`src/rtl/pwm_diag_decoder.sv`:
```
// pwm_diag_decoder: decodes a duty-encoded PWM diagnostic line into a 3-bit code
// (0..7, or 8 for an error-level duty). It also flags a line that is stuck high or
// stuck low.
//
// Parameters:
//   KBAUD    - nominal frame period in clk cycles
//   CNT_BITS - width of the high/low/period counters
//
// Ports:
//   clk, rst_n  - system clock (rising edge), async active-low reset
//   pwm_in      - asynchronous PWM input
//   data_out    - last decoded code (0..8), held between updates
//   data_valid  - one-cycle pulse when data_out updates
//   code_err    - set with data_out when the code is 8
//   stuck_err   - level; line stuck high or low; clears on the next normal decode
//   period_err  - one-cycle pulse on an out-of-tolerance rise-to-rise period
//
// Optional feature: define PWM_DEC_PERIOD_CHECK_EN to build the period checker.
// Without it, period_err is tied to 0.
module pwm_diag_decoder #(
  parameter int unsigned KBAUD    = 14'd10416,
  parameter int unsigned CNT_BITS = $clog2(2 * KBAUD) + 1
) (
  input  logic       clk,
  input  logic       rst_n,
  input  logic       pwm_in,
  output logic [3:0] data_out,
  output logic       data_valid,
  output logic       code_err,
  output logic       stuck_err,
  output logic       period_err
);

  localparam logic [1:0] S_IDLE = 2'd0;
  localparam logic [1:0] S_HIGH = 2'd1;
  localparam logic [1:0] S_LOW  = 2'd2;

  localparam int unsigned NUM_BND = 8;
  localparam int unsigned BND [NUM_BND] = '{
    $rtoi(KBAUD * 0.125), $rtoi(KBAUD * 0.25), $rtoi(KBAUD * 0.35), $rtoi(KBAUD * 0.45),
    $rtoi(KBAUD * 0.55),  $rtoi(KBAUD * 0.65), $rtoi(KBAUD * 0.75), $rtoi(KBAUD * 0.875)
  };
  localparam int unsigned LOW_TO = 2 * KBAUD;

  function automatic logic [CNT_BITS-1:0] sat_inc(input logic [CNT_BITS-1:0] v);
    return (v == '1) ? v : v + CNT_BITS'(1);
  endfunction

  // Two-flop synchronizer plus a delayed copy for edge detection.
  logic       pwm_m, pwm_s, pwm_d;
  // The pipeline holds reset values for its first cycles. Edges are qualified
  // only after every stage holds a real sample, so a line that is already high
  // at reset release cannot fake a rising edge.
  logic [1:0] warm_q;
  logic       warm_ok, rise, fall;

  always_ff @(posedge clk or negedge rst_n) begin
    if (!rst_n) begin
      pwm_m  <= 1'b0;
      pwm_s  <= 1'b0;
      pwm_d  <= 1'b0;
      warm_q <= 2'd0;
    end else begin
      pwm_m <= pwm_in;
      pwm_s <= pwm_m;
      pwm_d <= pwm_s;
      if (warm_q != 2'd3) warm_q <= warm_q + 2'd1;
    end
  end

  assign warm_ok = (warm_q == 2'd3);
  assign rise    = warm_ok & pwm_s & ~pwm_d;
  assign fall    = warm_ok & ~pwm_s & pwm_d;

  logic [1:0]          state_q, state_d;
  logic [CNT_BITS-1:0] h_q, h_d;
  logic [CNT_BITS-1:0] l_q, l_d;
  logic [3:0]          dout_q, dout_d;
  logic                dv_q, dv_d;
  logic                cerr_q, cerr_d;
  logic                stuck_q, stuck_d;
  logic [3:0]          code;

  // Code is the number of boundaries at or below the measured high time.
  always_comb begin
    code = 4'd0;
    for (int i = 0; i < NUM_BND; i++) begin
      code = code + 4'(h_q >= CNT_BITS'(BND[i]));
    end
  end

  // State register and output/measurement registers.
  always_ff @(posedge clk or negedge rst_n) begin
    if (!rst_n) begin
      state_q <= S_IDLE;
      h_q     <= '0;
      l_q     <= '0;
      dout_q  <= 4'd0;
      dv_q    <= 1'b0;
      cerr_q  <= 1'b0;
      stuck_q <= 1'b0;
    end else begin
      state_q <= state_d;
      h_q     <= h_d;
      l_q     <= l_d;
      dout_q  <= dout_d;
      dv_q    <= dv_d;
      cerr_q  <= cerr_d;
      stuck_q <= stuck_d;
    end
  end

  // Next-state logic. A rising edge is tested before any low-side timeout, so
  // an edge that arrives in the timeout cycle still starts a new frame.
  always_comb begin
    state_d = state_q;
    h_d     = h_q;
    l_d     = l_q;
    dout_d  = dout_q;
    dv_d    = 1'b0;
    cerr_d  = cerr_q;
    stuck_d = stuck_q;
    case (state_q)
      S_IDLE: begin
        if (rise) begin
          state_d = S_HIGH;
          h_d     = CNT_BITS'(1);
        end else begin
          l_d = sat_inc(l_q);
          if (l_q >= CNT_BITS'(LOW_TO)) stuck_d = 1'b1;
        end
      end
      S_HIGH: begin
        if (fall) begin
          state_d = S_LOW;
          l_d     = CNT_BITS'(1);
          dout_d  = code;
          dv_d    = 1'b1;
          cerr_d  = (code == 4'd8);
          stuck_d = 1'b0;
        end else if (h_q >= CNT_BITS'(KBAUD)) begin
          state_d = S_IDLE;
          stuck_d = 1'b1;
          l_d     = '0;
        end else begin
          h_d = sat_inc(h_q);
        end
      end
      S_LOW: begin
        if (rise) begin
          state_d = S_HIGH;
          h_d     = CNT_BITS'(1);
        end else if (l_q >= CNT_BITS'(LOW_TO)) begin
          state_d = S_IDLE;
          stuck_d = 1'b1;
        end else begin
          l_d = sat_inc(l_q);
        end
      end
      default: begin
        state_d = S_IDLE;
        l_d     = '0;
      end
    endcase
  end

  assign data_out   = dout_q;
  assign data_valid = dv_q;
  assign code_err   = cerr_q;
  assign stuck_err  = stuck_q;

`ifdef PWM_DEC_PERIOD_CHECK_EN
  localparam int unsigned PER_MIN = $rtoi(KBAUD * 0.97);
  localparam int unsigned PER_MAX = $rtoi(KBAUD * 1.03);

  logic [CNT_BITS-1:0] p_q;
  logic                perr_q;

  // Rise-to-rise period. Only a rise out of LOW closes a measured period.
  always_ff @(posedge clk or negedge rst_n) begin
    if (!rst_n) begin
      p_q    <= '0;
      perr_q <= 1'b0;
    end else begin
      p_q    <= rise ? CNT_BITS'(1) : sat_inc(p_q);
      perr_q <= rise && (state_q == S_LOW) &&
                ((p_q < CNT_BITS'(PER_MIN)) || (p_q > CNT_BITS'(PER_MAX)));
    end
  end

  assign period_err = perr_q;
`else
  assign period_err = 1'b0;
`endif

endmodule

```
`config.mk`:
```
export PLATFORM = asap7
export DESIGN_NAME = pwm_diag_decoder
export DESIGN_NICKNAME = d
export VERILOG_FILES = /design/src/rtl/pwm_diag_decoder.sv
export SDC_FILE = /design/constraint.sdc
export NUM_CORES = 1
export LEC_CHECK = 0
export BUFFER_PORTS_ARGS = -buffer_cell BUFx4_ASAP7_75t_R
export CAP_MARGIN = 20
export CORE_MARGIN = 3
export CORE_UTILIZATION = 35
export CORNER = BC
export DETAILED_ROUTE_END_ITERATION = 8
export GPL_ROUTABILITY_DRIVEN = 0
export HOLD_SLACK_MARGIN = 2.0
export SLEW_MARGIN = 10
export SYNTH_ARGS = -nofsm -noshare
export SYNTH_HDL_FRONTEND = slang
export SYNTH_SLANG_ARGS = --single-unit
export TNS_END_PERCENT = 50
```
`constraint.sdc`:
```
# times in ps, capacitances in fF
create_clock -name clk -period 599 [get_ports clk]
set_input_delay 29.95 -clock clk [delete_from_list [all_inputs] [get_ports clk]]
set_output_delay 29.95 -clock clk [all_outputs]
set_load 1 [all_outputs]
```
==> qor.yml, run 1 <==
ys_seq_elements: 45
cpMaxStageDelayCell: "DFFASRHQNx1"
synth_top_cell_area_share_pct: 38.0
status: "finished clean"
crit_path_max_incr_delay_ps: 102
io_buffers: 9
worst_slew_pin_slew_ps: 162
clk_pin_slew_ps: 20
drv_slew: 0
m2_usage_pct: 8.06
cts_tree: "built"
drtAntennaViolNets: 0
async_flop_share_pct: 100
drc_errors: 0
syn_inst: 333
fin_crit_ps: 344
overflow: 0
cts_setup_buffers: 0
ff_latch_area_sq_um: 17.1
coreArea_sq_um: 125
timing.final.crit_share_pct: 57.5
use_m4_pct: 0.943
cts_buffers: 5
area_delta_synth_final_pct: 9.52
via_count: 3109
hpwl_um: 583
fillers: 611
dr.pass1.iters: 3
synth_commonest_cells: "45 x DFFASRHQNx1, 43 x INVx1, 23 x AND2x2"
antennaDiodeCount: 0
crit_family: "flip-flops"
start_util_pct: 35.9
critical_path_depth: 5
fp.dieW_um: 17.3
synth-seq-area-share_pct: 38.0
syn-mean-instance-area_sq_um: 0.135
startpoint_type: "flip-flop"
nNetsFinal: 375
hp-class: "in -> async"
crit_buf_inv: 1
synth_cell_types: 43
synth_most_common_cell: "DFFASRHQNx1"
post_cts_resized: 0
critical_path_class: "reg -> reg"
synth_area_leaders: "DFFASRHQNx1 38%, AND2x2 4.5%, INVx1 4.2%"
setup_viol_count_final: 0
required_ps: 630
rsz0062_at_grt: "false"
netlist_area_sq_um: 44.9
routed_via_density: 6.85
crit_chain: "OR4x1 -> AO211x2 -> AND2x2 -> INVx1 -> AO221x2"
wl_per_cell_um: 1.78
timing.fmax_mhz: 2900
wirelength_um: 809
yosysWarnings: 1
drtIter0Drc: 113
clkSinkCount: 45
reg2reg_depth: 5
busiest_layer: "M2"
cap_violations: 0
grt_max_degree: 46
dieArea_sq_um: 300
hold_buffers: 3
grtUsageTotal_pct: 3.27
r2r_start: "state_q[0]"
synth_ff_type: "DFFASRHQNx1"
cts_root_buf: "BUFx4"
rr_endpoint: "l_q[7]"
worst-r2r-setup-slack_ps: 255
crit_fanout: 32
hold_viol: 0
irDropWorstVdd_mv: 2.39
power_density_mw_per_mm2: 6670
crit_arrival_ps: 375
clock_skew_ps: 3.16
p_leak_nw: 25.0
relSlewSlack_pct: 49.3
io_pins: 11
drive_gt1_share_pct: 28.0
grt_pass1_vias: 2826
htree_levels: 2
dieHeight_um: 17.3
yosysTopAreaCell: "DFFASRHQNx1"
cts_buffer_depth: 2
m3_usage_pct: 6.11
rows: 41
total_power_uw: 328
fin_setup_tns_ps: 0
grt_pass1_wl_um: 1340
insertion_delay_ps: 44
multi_input_area_sq_um: 23.6
cp-end-kind: "flip-flop"
[cells in the final DEF, fill, tap and decap left out, types with 2 or more instances in the layout]
cell and instances:
DFFASRHQNx1 45, TIEHIx1 45, INVx1 43, AND2x2 23, AO21x1 20, OA21x2 18
OA211x2 15, OAI21x1 14, NAND2x1 14, BUFx4 14, AND3x1 12, OR3x1 10
OR5x1 10, NOR2x1 10, OR4x1 9, AND5x1 9, AND4x1 7, OR2x2 6
AOI21x1 6, AO221x1 5, AOI211x1 3, NOR3x1 3, BUFx2 3, OA31x2 2
XNOR2x2 2, OR4x2 2, OR2x4 2, OR3x2 2, AO221x2 2
[worst max-delay path by stage]
stage                from          end  slack [ps]
2_1_floorplan     h_q[10]  data_out[1]         339
6_report       state_q[0]       l_q[7]         255
3_5_place_dp   state_q[0]      l_q[10]         268
4_1_cts        state_q[0]      l_q[10]         266
5_1_grt        state_q[0]       l_q[6]         248
3_3_place_gp   state_q[0]       l_q[1]         275
[report_power, final]
group,switching (mW),internal (mW),leakage (nW),total (mW)
Combinational,0.0600,0.0566,19.4,0.117
Sequential,0.0288,0.102,4.79,0.131
Clock,0.0400,0.0402,0.843,0.0802
[registers in the layout (all words and copies together) (netlist names)]
register	flops
data_valid	1
data_out	4
pwm_s	1
pwm_d	1
pwm_m	1
state_q	2
h_q	16
stuck_err	1
warm_q	2
l_q	16
[area by class of cell]
cell class,instances,area share (%)
clock inverters,1,0.208
multi-input cells,218,48.1
repair buffers,12,2.31
inverters,43,3.83
flip-flops and latches,45,34.7
clock buffers,7,1.87
tie cells,46,4.09
well taps,82,4.87
[through the flow]
stage | area (sq um) | hold slack (ps) | utilization [%] | std cells | setup slack (ps)
2_1_floorplan | 46.8 | 13.0 | - | 377 | 339
3_3_place_gp | 47.9 | 31.4 | 38.3 | 443 | 275
3_5_place_dp | 47.9 | 31.6 | 38.3 | 443 | 268
4_1_cts | 49.1 | 9.47 | 39.3 | 454 | 266
5_1_grt | 49.1 | 9.03 | 39.3 | 454 | 248
6_report | 49.1 | 9.17 | 39.3 | 454 | 255
[cell families after synthesis]
group           after synthesis  synth area share (%)
simple gates                124                  27.7
compound gates               90                  23.5
buf+inv                      68                  9.10
flops                        45                  38.0
xor+xnor                      3                  1.07
other cells                   2                 0.195
fa+ha+maj                     1                 0.455
[metal layers]
metal	vias to the layer above	wire (um)
M1	1210	-
M2	1777	356
M3	114	381
M4	8	59
M5	0	11
M6	0	0
M7	-	0
(Power assumes the default switching activity.)
==> run 2, diff against run 1 <==
==> constraint.sdc (replaced) <==
# times in ps, capacitances in fF
create_clock -name clk -period 300 [get_ports clk]
set_input_delay 15 -clock clk [delete_from_list [all_inputs] [get_ports clk]]
set_output_delay 15 -clock clk [all_outputs]
set_load 1 [all_outputs]
==> run 2 against run 1 <==
Compared with the run above:
- setup slack got worse by 230 ps
- routed wire length rose by 5.3%
- first-iteration DRC count shrank 4.4%
- worst hold slack hardly changed
- sequential share of layout area decreased by 0.36 points
- combinational power is 130% higher
- critical path type unchanged
- utilization rose by 0.41 points
- clock power up 65%
- non-clock buffer count rose by 9
- power up 95%
==> qor.yml, run 2 (synthesized netlist as in run 1, its figures left out) <==
fillers: 631  # was 611
post_cts_resized: 0  # unchanged
cts_buffer_depth: 2  # unchanged
p_int_uw: 374  # was 199 uW
cp-end-kind: "flip-flop"  # unchanged
htree_levels: 2  # unchanged
fin_crit_ps: 271  # was 344 ps
hold_viol: 0  # unchanged
grtUsageTotal_pct: 3.44  # was 3.27%
crit_family: "compound AO/OA/AOI/OAI gates"  # was flip-flops
timing.final.crit_share_pct: 90.2  # was 57.5%
status: "finished clean"  # unchanged
cap_violations: 0  # unchanged
switching_power_uw: 266  # was 129 uW
area_delta_synth_final_pct: 10.7  # was 9.52%
p_leak_nw: 25.5  # was 25.0 nW
switching_share_pct: 41.5  # was 39.3%
overflow: 0  # unchanged
via_count: 3305  # was 3109
rows: 41  # unchanged
insertion_delay_ps: 45  # was 44 ps
clock_skew_ps: 3.78  # was 3.16 ps
crit_arrival_ps: 305  # was 375 ps
cts_tree: "built"  # unchanged
clk_pin_slew_ps: 22  # was 20 ps
critical_path_class: "reg -> reg"  # unchanged
cts_setup_buffers: 0  # unchanged
timing.fmax_mhz: 3700  # was 2900 MHz
cts_buffers: 5  # unchanged
wirelength_um: 852  # was 809 um
clkSinkCount: 45  # unchanged
wl_per_cell_um: 1.84  # was 1.78 um
crit_path_max_incr_delay_ps: 64  # was 102 ps
relSlewSlack_pct: 49.0  # was 49.3%
whs_ps: 9.15  # was 9.17 ps
nNetsFinal: 384  # was 375
dr.pass1.iters: 3  # unchanged
final_cell_mix: "45 x DFFASRHQNx1, 45 x TIEHIx1, 43 x INVx1, 23 x AND2x2, 20 x AO21x1"  # unchanged
power_density_mw_per_mm2: 12900  # was 6670 mW/mm^2
total_power_uw: 640  # was 328 uW
setup_viol_count_final: 0  # unchanged
setup_ws_ps: 29.4  # was 255 ps
clock_power_share_pct: 20.6  # was 24.4%
drive_gt1_share_pct: 29.7  # was 28.0%
antennaDiodeCount: 0  # unchanged
cpMaxStageDelayCell: "DFFASRHQNx1"  # unchanged
fp.dieW_um: 17.3  # unchanged
drc_errors: 0  # unchanged
crit_buf_inv: 1  # unchanged
crit_chain: "BUFx3 -> AO21x1 -> AO21x1 -> OA211x2 -> OA21x2 -> OAI21x1 -> AND2x2 -> FAx1 -> NAND2x1 -> OA21x2"  # was OR4x1 -> AO211x2 -> AND2x2 -> INVx1 -> AO221x2
power_frac_comb_pct: 41.6  # was 35.6%
hp-class: "in -> reg"  # was in -> async
coreArea_sq_um: 125  # unchanged
dp_slack_ps: 32.3  # was 268 ps
fin_setup_tns_ps: 0  # unchanged
drtAntennaViolNets: 0  # unchanged
crit_fanout: 8  # was 32
hpwl_um: 602  # was 583 um
drv_slew: 0  # unchanged
drtIter0Drc: 108  # was 113
grt_max_degree: 46  # unchanged
required_ps: 334  # was 630 ps
routed_via_density: 7.14  # was 6.85
io_pins: 11  # unchanged
worst_slew_pin_slew_ps: 163  # was 162 ps
startpoint_type: "flip-flop"  # unchanged
grt_pass1_vias: 2799  # was 2826
start_util_pct: 35.9  # unchanged
irDropWorstVdd_mv: 5.20  # was 2.39 mV
grt_pass1_wl_um: 1400  # was 1340 um
cts_root_buf: "BUFx4"  # unchanged
dieHeight_um: 17.3  # unchanged
seq_power_share_pct: 37.8  # was 40.0%
dieArea_sq_um: 300  # unchanged
io_buffers: 9  # unchanged
rsz0062_at_grt: "false"  # unchanged
[run 2: worst min-delay path, stage by stage]
cell   delay (ps)
BUFx2          10
BUFx2          12
BUFx4          17
BUFx2          13
[run 2: worst paths after layout]
check	from	endpoint	slack, ps	depth (start not counted)
max in group asynchronous	rst_n	h_q[15]	241	3
worst min-delay path	pwm_in	pwm_m	9	4
worst max-delay path	h_q[8]	data_out[1]	29	10
worst min register to register	pwm_m	pwm_s	31	1
min in group asynchronous	rst_n	l_q[11]	17	3
worst max register to register	h_q[8]	data_out[1]	29	10
[run 2: repair_timing]
item / in CTS / in global routing
hold buffers: 5 / 0
endpoints found under the hold margin: 46 / 0
setup endpoints to repair: 0 / 0
[run 2: area by class of cell]
class                      count  area, sq um  share of cell area (%)
multi-input combinational    218         23.6                    47.6
sequential                    45         17.1                    34.4
tap                           82         2.39                    4.82
tie                           46         2.01                    4.05
timing repair buffer          21         1.90                    3.82
inverter                      43         1.88                    3.79
clock buffer                   5        0.510                    1.03
clock inverter                 3        0.262                   0.529
[run 2: per-layer routing]
metal	global-route usage [%]	wire, um
M4	1.07	66
M7	0	0
M6	0	0
M3	6.35	413
M2	8.51	358
M5	0.830	14
[run 2: power groups by stage]
stage               Combinational (mW)  Sequential [mW]  Clock (mW)
floorplan                        0.240            0.233           0
global placement                 0.264            0.247           0
detailed placement               0.266            0.247           0
CTS                              0.268            0.242       0.134
global route                     0.282            0.245       0.140
finish                           0.267            0.242       0.132
[run 2: through the flow]
stage | util, % | instance area (sq um) | std cells
2_1_floorplan | - | 46.8 | 377
3_3_place_gp | 38.8 | 48.5 | 450
3_5_place_dp | 38.8 | 48.5 | 450
4_1_cts | 39.7 | 49.6 | 463
5_1_grt | 39.7 | 49.6 | 463
6_report | 39.7 | 49.6 | 463
